$ cat src/rtl/command_decoder_pkg.sv
// Shared SUMP command definitions: opcodes, receive-state enum and the
// decoded strobe bundle.
package command_decoder_pkg;

    localparam logic [7:0] OP_RESET     = 8'h00;
    localparam logic [7:0] OP_ARM       = 8'h01;
    localparam logic [7:0] OP_ID        = 8'h02;
    localparam logic [7:0] OP_XON       = 8'h11;
    localparam logic [7:0] OP_XOFF      = 8'h13;
    localparam logic [7:0] OP_DIV       = 8'h80;
    localparam logic [7:0] OP_SIZE      = 8'h81;
    localparam logic [7:0] OP_FLAGS     = 8'h82;
    localparam logic [7:0] OP_TRIG_BASE = 8'hC0;

    typedef enum logic {
        IDLE = 1'b0,
        ARG  = 1'b1
    } state_t;

    typedef struct packed {
        logic       soft_reset;
        logic       arm;
        logic       send_id;
        logic       xon;
        logic       xoff;
        logic       wr_divider;
        logic       wr_size;
        logic       wr_flags;
        logic [3:0] wr_trig_mask;
        logic [3:0] wr_trig_value;
        logic [3:0] wr_trig_config;
    } strobe_t;

endpackage

$ cat src/rtl/command_timeout.sv
// Inter-byte idle counter; expired flags the clock on which the
// TIMEOUT_CYCLES-th consecutive idle clock is reached.
module command_timeout #(
    parameter int TIMEOUT_CYCLES = 1_000_000
) (
    input  logic clock,
    input  logic reset,
    input  logic clear,
    input  logic enable,
    output logic expired
);

    localparam int CW = (TIMEOUT_CYCLES > 2) ? $clog2(TIMEOUT_CYCLES) : 1;
    localparam logic [CW-1:0] LAST = CW'(TIMEOUT_CYCLES - 1);

    logic [CW-1:0] count;

    assign expired = enable && !clear && (count == LAST);

    always_ff @(posedge clock or posedge reset) begin
        if (reset) begin
            count <= '0;
        end else if (clear || expired) begin
            count <= '0;
        end else if (enable) begin
            count <= count + 1'b1;
        end
    end

endmodule

$ cat src/rtl/command_decoder.sv
// Assembles the SUMP byte stream into short/long commands and emits
// registered opcode, argument and one-cycle decoded strobes.
module command_decoder
    import command_decoder_pkg::*;
#(
    parameter int TIMEOUT_CYCLES = 1_000_000
) (
    input  logic        clock,
    input  logic        reset,
    input  logic [7:0]  rxByte,
    input  logic        rxValid,
    output logic [7:0]  opcode,
    output logic [31:0] data,
    output logic        cmdValid,
    output logic        softReset,
    output logic        arm,
    output logic        sendId,
    output logic        xon,
    output logic        xoff,
    output logic        wrDivider,
    output logic        wrSize,
    output logic        wrFlags,
    output logic [3:0]  wrTrigMask,
    output logic [3:0]  wrTrigValue,
    output logic [3:0]  wrTrigConfig,
    output logic        busy
);

    state_t      state;
    logic [7:0]  pending;
    logic [1:0]  arg_count;
    logic [23:0] arg_shift;
    logic        expired;
    logic        in_arg;
    logic        done_short;
    logic        done_long;
    logic [7:0]  done_op;
    strobe_t     strobe_d;
    strobe_t     strobe_q;

    assign in_arg     = (state == ARG);
    assign done_short = !in_arg && rxValid && !rxByte[7];
    assign done_long  = in_arg && rxValid && (arg_count == 2'd3);
    assign done_op    = in_arg ? pending : rxByte;

    command_timeout #(
        .TIMEOUT_CYCLES(TIMEOUT_CYCLES)
    ) u_timeout (
        .clock  (clock),
        .reset  (reset),
        .clear  (!in_arg || rxValid),
        .enable (in_arg),
        .expired(expired)
    );

    always_comb begin
        strobe_d = '0;
        if (done_short || done_long) begin
            case (done_op)
                OP_RESET: strobe_d.soft_reset = 1'b1;
                OP_ARM:   strobe_d.arm        = 1'b1;
                OP_ID:    strobe_d.send_id    = 1'b1;
                OP_XON:   strobe_d.xon        = 1'b1;
                OP_XOFF:  strobe_d.xoff       = 1'b1;
                OP_DIV:   strobe_d.wr_divider = 1'b1;
                OP_SIZE:  strobe_d.wr_size    = 1'b1;
                OP_FLAGS: strobe_d.wr_flags   = 1'b1;
                default: begin
                    // 0xC0..0xCF: bits [3:2] select the stage, [1:0] the register
                    if (done_op[7:4] == OP_TRIG_BASE[7:4]) begin
                        case (done_op[1:0])
                            2'd0: strobe_d.wr_trig_mask[done_op[3:2]]   = 1'b1;
                            2'd1: strobe_d.wr_trig_value[done_op[3:2]]  = 1'b1;
                            2'd2: strobe_d.wr_trig_config[done_op[3:2]] = 1'b1;
                            default: ;
                        endcase
                    end
                end
            endcase
        end
    end

    always_ff @(posedge clock or posedge reset) begin
        if (reset) begin
            state     <= IDLE;
            pending   <= '0;
            arg_count <= '0;
            arg_shift <= '0;
            opcode    <= '0;
            data      <= '0;
            cmdValid  <= 1'b0;
            busy      <= 1'b0;
            strobe_q  <= '0;
        end else begin
            strobe_q <= strobe_d;
            cmdValid <= done_short || done_long;
            case (state)
                IDLE: begin
                    if (rxValid) begin
                        if (!rxByte[7]) begin
                            opcode <= rxByte;
                        end else begin
                            pending   <= rxByte;
                            arg_shift <= '0;
                            arg_count <= '0;
                            busy      <= 1'b1;
                            state     <= ARG;
                        end
                    end
                end
                ARG: begin
                    if (rxValid) begin
                        arg_shift <= {rxByte, arg_shift[23:8]};
                        arg_count <= arg_count + 2'd1;
                        if (arg_count == 2'd3) begin
                            opcode <= pending;
                            data   <= {rxByte, arg_shift};
                            busy   <= 1'b0;
                            state  <= IDLE;
                        end
                    end else if (expired) begin
                        busy  <= 1'b0;
                        state <= IDLE;
                    end
                end
                default: state <= IDLE;
            endcase
        end
    end

    assign softReset    = strobe_q.soft_reset;
    assign arm          = strobe_q.arm;
    assign sendId       = strobe_q.send_id;
    assign xon          = strobe_q.xon;
    assign xoff         = strobe_q.xoff;
    assign wrDivider    = strobe_q.wr_divider;
    assign wrSize       = strobe_q.wr_size;
    assign wrFlags      = strobe_q.wr_flags;
    assign wrTrigMask   = strobe_q.wr_trig_mask;
    assign wrTrigValue  = strobe_q.wr_trig_value;
    assign wrTrigConfig = strobe_q.wr_trig_config;

endmodule

$ cat config.mk
export PLATFORM = asap7
export DESIGN_NAME = command_decoder
export DESIGN_NICKNAME = d
export VERILOG_FILES = /design/src/rtl/command_decoder_pkg.sv /design/src/rtl/command_timeout.sv /design/src/rtl/command_decoder.sv
export SDC_FILE = /design/constraint.sdc
export NUM_CORES = 1
export LEC_CHECK = 0
export ABC_CLOCK_PERIOD_IN_PS = 750
export BUFFER_PORTS_ARGS = -buffer_cell BUFx4_ASAP7_75t_R
export CORE_ASPECT_RATIO = 0.7
export CORE_MARGIN = 1
export CORE_UTILIZATION = 30
export CORNER = BC
export CTS_CLUSTER_SIZE = 40
export DETAILED_ROUTE_END_ITERATION = 8
export GPL_ROUTABILITY_DRIVEN = 0
export GPL_TIMING_DRIVEN = 0
export SYNTH_ARGS = -nofsm -noshare
export SYNTH_HDL_FRONTEND = slang
export SYNTH_HIERARCHICAL = 1
export SYNTH_MINIMUM_KEEP_SIZE = 0
export SYNTH_SLANG_ARGS = --single-unit
$ cat constraint.sdc
# times in ps, capacitances in fF
create_clock -name clock -period 750 [get_ports clock]
set_input_delay 150 -clock clock [delete_from_list [all_inputs] [get_ports clock]]
set_output_delay 150 -clock clock [all_outputs]
set_load 1 [all_outputs]
* Yosys cells after proc, flatten, opt, wreduce, memory -nomap -nowiden *
Index checks and enable logic that the tools add are counted.

word-level totals
  flip-flop bits (word level) = 117
  output and inout bits = 62
  logic and storage cells = 110

cells by class
  $add $sub $neg = 2
  magnitude comparators = 2
  equality and inequality tests = 19
  multiplexer cells = 44
  bitwise gates (word level) = 1
  reductions and logical operators = 22

operator list
  kind                                                              count
  24-bit two-way mux                                                3
  20-bit two-way mux                                                3
  24-bit case mux with 2 select lines                               1
  8-bit two-way mux                                                 5
  8-bit == test (second input constant)                             3
  12-bit two-way mux                                                2
  20-bit by 1-bit adder with 20-bit output (second input constant)  1
  20-bit == test (second input constant)                            1
  1-bit two-way mux                                                 19
  8-bit by 5-bit == test with 1-bit output (second input constant)  2
  8-bit case mux with 2 select lines                                1
  4-bit two-way mux                                                 3
  3-bit AND reduction                                               3
  8-bit by 1-bit == test with 1-bit output (second input constant)  1
  8-bit by 2-bit == test with 1-bit output (second input constant)  1
  8-bit zero test                                                   1
  2-bit != test (second input constant)                             4
  4-bit AND reduction                                               2
  8-bit OR reduction                                                1
  1-bit logical AND                                                 7
  2-bit two-way mux                                                 3
  3-bit by 2-bit != test with 1-bit output (second input constant)  2
  2-bit == test (second input constant)                             2
  4-bit == test (second input constant)                             1
  other kinds (13)                                                  18

* Logic depth before layout (Yosys ltp) *
Gate-level depths: netlist (run 1).

  word-level depth = 9
  depth in mapped cells = 13
  gate-level depth less buffers = 9

* By module *
The synthesis (run 1) kept the hierarchy.

by module, submodules not included
  module           instances  cells each  area each (sq um)
  command_decoder  1          402         63.292
  command_timeout  1          110         16.592

* Worst setup path after synthesis (run 1) *
Ideal clock, no wire load.

  path type = input port to flip-flop
  start point = input rxValid
  end point = register state (netlist: in_arg)
  setup time = 5.1 ps
  arrival time = 318.8 ps
  required time = 744.9 ps
  path slack = 426.1 ps
  cell stages on the path = 10
  cells stage by stage = BUFx2 -> OR2x2 -> OR3x1 -> OR4x1 -> BUFx3 -> INVx1 -> INVx1 -> OA21x2 -> AO21x1 -> AND2x2

between the ends
  word-level cells in the longest chain between the ends = 7
  elaborated cells on any way between the ends = 8
  those cells by class = mux (4); reduce/logical (4)

ends and longest elaborated chain
  item                                line                    RTL
  from (decl)                         command_decoder.sv:11   input logic rxValid,
  1-bit logical OR                    command_decoder.sv:51   .clear (!in_arg || rxValid),
  1-bit zero test                     command_timeout.sv:18   assign expired = enable && !clear && (count == LAST);
  1-bit logical AND (2 in series)     command_timeout.sv:18
  named net expired                   command_decoder.sv:33   logic expired;
  1-bit two-way mux                   command_decoder.sv:121  end else if (expired) begin
  1-bit two-way mux                   command_decoder.sv:112  if (rxValid) begin
  1-bit case mux with 2 select lines  command_decoder.sv:97   case (state)
  to (signal assigned)                command_decoder.sv:119  state <= IDLE;
  to (signal assigned)                command_decoder.sv:123  state <= IDLE;
  to (signal assigned)                command_decoder.sv:126  default: state <= IDLE;
  to (decl)                           command_decoder.sv:29   state_t state;

The timed path passes the listed nets, and every way through them passes these cells.
A chain may end at the register's enable or synchronous reset.

* Final worst setup path (run 1) *
Ends and elaborated chain as after synthesis.

==> results of run 1 <==
-- placed cells by master (no fill, tap or decap), types with 12 or more instances in the layout --
cell         Yosys  layout
AND2x2          32      32
AND3x1          19      19
AO21x1          13      13
AOI21x1         25      25
BUFx10           0      16
BUFx2           16      20
BUFx4            0      73
DFFASRHQNx1    117     117
INVx1           86      85
NAND2x1         29      29
OA21x2          22      22
OAI21x1         17      17
OAI22x1         21      21
OR2x2           12      12
OR3x1           22      22
TIEHIx1          2     117
-- per-layer routing --
layer  wire, um  vias up  track usage  share of wire
M1            -     2011            -              -
M2          739     3039        0.161           0.44
M3          711      272        0.103           0.42
M4          175       52       0.0250           0.10
M5           48        0       0.0195          0.029
M6            0        0            0              0
M7            0        -            0              0
-- worst max path at each step --
stage / startpoint / end / slack (ps) / depth (start not counted)
2_1_floorplan: reset / arg_count[0] / 422 / 1
3_3_place_gp: reset / data[23] / 348 / 2
3_5_place_dp: rxValid / in_arg / 389 / 11
4_1_cts: rxValid / in_arg / 448 / 11
5_1_grt: rxValid / in_arg / 441 / 11
6_report: rxValid / in_arg / 445 / 11
-- logic make-up after synthesis --
logic type,count (synthesis)
compound gates,106
xor+xnor,6
buf+inv,113
flops,117
other cells,2
simple gates,168
-- where the power goes --
part / switching (mW) / internal, mW
sequential: 0.0649 / 0.304
combinational: 0.180 / 0.197
clock: 0.0982 / 0.172
-- sequential cells by signal (all words and copies together), names as in the netlist --
| name | cells |
|---|---|
| sendId | 1 |
| wrTrigMask | 4 |
| u_timeout/count | 20 |
| wrTrigValue | 4 |
| wrTrigConfig | 4 |
| pending | 8 |
| arg_count | 2 |
| cmdValid | 1 |
| wrDivider | 1 |
| arm | 1 |
| opcode | 8 |
| in_arg | 1 |
| xon | 1 |
| wrFlags | 1 |
| arg_shift | 24 |
| busy | 1 |
| softReset | 1 |
| data | 32 |
| wrSize | 1 |
| xoff | 1 |
-- per-stage QoR --
step	setup WS, ps	power, mW	utilization
after global placement	348	0.751	0.363
after global routing	441	1.06	0.385
after CTS	448	1.02	0.385
final	445	1.02	0.385
after detailed placement	389	0.753	0.365
after floorplan	422	0.638	-
-- area by class of cell --
| cell class | count | area share |
|---|---|---|
| multi-input cells | 280 | 0.290 |
| plain buffers | 26 | 0.0231 |
| inverters | 87 | 0.0386 |
| repair buffers | 74 | 0.0792 |
| flip-flops and latches | 117 | 0.440 |
| clock inverters | 6 | 0.00477 |
| tie cells | 117 | 0.0507 |
| clock buffers | 25 | 0.0455 |
| well taps | 100 | 0.0289 |
-- worst max-delay path, cell delays in order --
cell and delay, ps:
BUFx4 19, BUFx2 25, OR2x2 26, OR3x1 21, OR4x1 29, BUFx3 21
INVx1 9, INVx1 8, OA21x2 17, AO21x1 15, AND2x2 13
==> results.yml, run 1 <==
drt:
  post_drt_wl_per_cell_um: 2.01
  via_count: 5374
  drt-initial-drc-count: 134
  drc_errors: 0
  wirelength_um: 1680
  ant_nets: 0
  via_per_inst: 6.46
  first_pass_iters: 4
clock_tree:
  postCtsHoldBufs: 0
  clk_pin_slew_ps: 10
  cts_buffers: 17
  cts_sinks: 117
  max-clock-path-buffers: 2
  htreeDepth: 4
  cts_setup_buffers: 0
  cts_resized: 0
  clock_latency_ps: 60
  root_buffer: "BUFx4"
  cts_tree: "done"
yosys:
  synth_adder_area_share: 0
  synth.distinct_cells: 32
  synth.avg_cell_area_um2: 0.156
  post-synth-top-area-fraction: 0.555
  yosysSeqAreaShare: 0.555
  synth_comb_area_leader: "simple AND/OR/NAND/NOR gates"
  yosys_most_used_dff: "DFFASRHQNx1"
  syn_area_um2: 79.9
  yosysWarnings: 33
  synth_common_cells: "117 x DFFASRHQNx1, 86 x INVx1, 32 x AND2x2, 29 x NAND2x1, 25 x AOI21x1"
  synth-xor-area-share: 0.0120
  synth.ff_latch_count: 117
  synthArstFlopShare: 1.00
  synth-simple-area-share: 0.198
  synth.most_common_cell: "DFFASRHQNx1"
  synthTopCellsByArea: "DFFASRHQNx1 56%, INVx1 4.7%, OAI22x1 3.8%, AOI21x1 3.7%, AND2x2 3.5%"
  yosysTopAreaCell: "DFFASRHQNx1"
  synthCells: 512
  synth-compound-area-share: 0.156
global_route:
  grt_usage: 0.0620
  grt_pass1_vias: 4877
  grt_pass1_wl_um: 2600
  grt_max_degree: 39
  grt_overflow: 0
worst_setup_path:
  path_class: "input pin to flop"
  start_kind: "input pin"
  path_max_fanout: 10
  rr_startpoint: "in_arg"
  arrival_ps: 357
  worstRegToRegCells: 13
  r2r-end: "in_arg"
  rrSetupSlack_ps: 479
  cp.required_ps: 802
  critPathCaptureType: "flop"
power_and_ir_drop:
  ir_drop_v: 0.00253
  p_leak_nw: 49.4
  p_per_area_nw_per_um2: 10100
hold_path:
  hold_end: "opcode[7]"
  holdPathStages: 1
  min-delay-start: "opcode[7]"
  worstHoldPathType: "flop to flop"
sta:
  fmax_ghz: 3.28
  hold_viol: 0
  slew_violations: 0
  rsz0062_at_grt: "false"
  period_share: 0.407
  worst_pin_slew_ps: 135
  clock_skew_ps: 3.02
  relSlewSlack: 0.578
  fin_hold_ws_ps: 38.7
  final-setup-viol-count: 0
  min_period_ps: 305
  tns_ps: 0
die:
  dieHeight_um: 15.7
  boundaryPins: 73
  die_x_um: 21.5
  num_rows: 50
  core_um2: 262
  initial_core_util: 0.304
  fp.dieArea_um2: 337
placed_design:
  io_buffers: 72
  dp_cells: 801
  dpl_cell_area_um2: 95.8
  hpwl_um: 1250
run:
  max_cap_violations: 0
layout:
  fillCellCount: 1363
  syn_to_final_growth_pct: 26.3
  regArea_um2: 44.4
  design_area_um2: 101
  multi_input_area_um2: 29.2
  antenna_cells: 0
  nets: 731
  drive_above_1_share: 0.303
  fin_cells: 832
status:
  status: "finished clean"
Power figures use the tool's default switching activity.
==> run 2, diff against run 1 <==
Settings changed: ABC_CLOCK_PERIOD_IN_PS 750 to 260.
Clock period 750 ps to 260 ps, I/O delays scaled along.
==> run 2 against run 1 <==
Cell area down 0.14%. Setup slack worse by 440 ps. Global-route usage is essentially flat. Sequential cell count is the same. Largest cell class unchanged. Critical path type is now flop to flop. Non-clock buffer count fell by 2. Routed wire length decreased by 0.89%. Combinational power grew to 2.9 times the previous value. Highest routed layer unchanged. Total power rose to 2.9 times the previous value. Largest power group unchanged. Utilization decreased by 0.056 points. Critical path depth up 1. Via count is 0.20% higher.
==> results.yml, run 2 (synthesis gave the netlist of run 1 again) <==
sta:
  rsz0062_at_grt: "false"
  period_share: 0.962
  slew_violations: 0
  final-setup-viol-count: 0
  min_period_ps: 250
  worst_pin_slew_ps: 135
  fmax_ghz: 4.00
  clock_skew_ps: 3.01
  setup_ws_ps: 9.85
  hold_viol: 0
  relSlewSlack: 0.578
clock_tree:
  root_buffer: "BUFx4"
  htreeDepth: 4
  cts_buffers: 17
  clk_pin_slew_ps: 10
  postCtsHoldBufs: 0
  cts_setup_buffers: 0
  max-clock-path-buffers: 2
  cts_sinks: 117
  cts_tree: "done"
  clock_latency_ps: 60
  cts_resized: 1
hold_path:
  worstHoldPathType: "input pin to flop"
  hold_end: "data[30]"
  holdPathStages: 2
  min-delay-start: "rxByte[6]"
drt:
  drc_errors: 0
  ant_nets: 0
  post_drt_wl_per_cell_um: 2.00
  wirelength_um: 1660
  via_per_inst: 6.49
  drt-initial-drc-count: 152
  via_count: 5385
  first_pass_iters: 4
power_and_ir_drop:
  ir_drop_v: 0.00730
  p_clk_frac: 0.267
  power.switching_uw: 987
  p_seq_frac: 0.364
  p_leak_nw: 49.2
  p_sw_frac: 0.338
  p_int_mw: 1.94
  p_per_area_nw_per_um2: 29000
  combPwrFrac: 0.370
  total_power_mw: 2.92
worst_setup_path:
  start_kind: "flop"
  path_class: "flop to flop"
  rrSetupSlack_ps: 10
  cp.required_ps: 317
  r2r-end: "in_arg"
  worstRegToRegCells: 12
  cp_top_family: "buffers and inverters"
  slowest_delay_ps: 42
  critPathCaptureType: "flop"
  arrival_ps: 308
  crit_top_cell: "INVx1"
  slowest_stage: "DFFASRHQNx1"
  path_buf_inv: 7
  rr_startpoint: "in_arg"
  path_cells: "BUFx6f > INVx6 > BUFx12f > INVx2 > OR3x1 > OR4x1 > BUFx3 > INVx1 > INVx1 > OA21x2 > AO21x1 > AND2x2"
  path_max_fanout: 21
layout:
  largest_reg_flops: 32
  final_util: 0.384
  reg_top3: "data: 32 flops, arg_shift: 24 flops, u_timeout/count: 20 flops"
  syn_to_final_growth_pct: 26.1
  final_cell_mix: "117 x DFFASRHQNx1, 117 x TIEHIx1, 84 x INVx1, 73 x BUFx4, 32 x AND2x2"
  nets: 729
  antenna_cells: 0
  drive_above_1_share: 0.303
  fillCellCount: 1364
  largest-register: "data"
global_route:
  grt_max_degree: 39
  grt_pass1_vias: 4861
  grt_overflow: 0
  grt_pass1_wl_um: 2590
  grt_usage: 0.0619
die:
  die_x_um: 21.5
  num_rows: 50
  dieHeight_um: 15.7
  fp.dieArea_um2: 337
  initial_core_util: 0.304
  boundaryPins: 73
  core_um2: 262
placed_design:
  io_buffers: 72
  pre_cts_ws_ps: -6.33
  hpwl_um: 1250
run:
  max_cap_violations: 0
status:
  status: "finished clean"
## run 2: worst max path at each step
stage	startpoint	to	slack [ps]	depth (start not counted)
after floorplan	in_arg	in_arg	10	13
after global placement	reset	data[23]	-44	2
after detailed placement	in_arg	in_arg	-6	13
after CTS	in_arg	u_timeout/count[18]	7	8
after global routing	u_timeout/count[0]	in_arg	4	9
final	in_arg	in_arg	10	12
## run 2: layout make-up
class / instances / area, um^2 / area share
inverters: 87 / 3.91 / 0.0388
clock inverters: 6 / 0.481 / 0.00478
multi-input cells: 280 / 29.2 / 0.290
plain buffers: 24 / 2.17 / 0.0216
flip-flops and latches: 117 / 44.4 / 0.440
repair buffers: 74 / 7.99 / 0.0793
tie cells: 117 / 5.12 / 0.0508
clock buffers: 25 / 4.59 / 0.0456
well taps: 100 / 2.92 / 0.0289
## run 2: worst reg2reg max path: stages, from the launching register on
cell and delay (ps):
DFFASRHQNx1 42, BUFx6f 21, INVx6 14, BUFx12f 17
INVx2 18, OR3x1 22, OR4x1 29, BUFx3 21
INVx1 10, INVx1 8, OA21x2 17, AO21x1 15
AND2x2 13
## run 2: power by group through the flow
stage	clock network (mW)	registers, mW	logic (mW)
after floorplan	0	1.05	0.790
after global placement	0	1.08	1.09
after detailed placement	0	1.08	1.10
after CTS	0.790	1.07	1.10
after global routing	0.814	1.08	1.15
final	0.779	1.06	1.08
## run 2: through the flow
step           hold WS, ps  area (um^2)  instances  setup TNS [ps]
2_1_floorplan         36.9         84.9        627               0
3_3_place_gp          38.5         95.2        799           -3826
3_5_place_dp          38.6         95.8        801           -6.33
4_1_cts               12.2          101        831               0
5_1_grt               11.3          101        830               0
6_report              14.5          101        830               0
## run 2: metal layers
metal / up-vias / track usage / wire [um]
M6: 0 / 0 / 0
M4: 52 / 0.0250 / 172
M5: 0 / 0.0195 / 49
M1: 2007 / - / -
M3: 298 / 0.102 / 709
M7: - / 0 / 0
M2: 3028 / 0.161 / 730
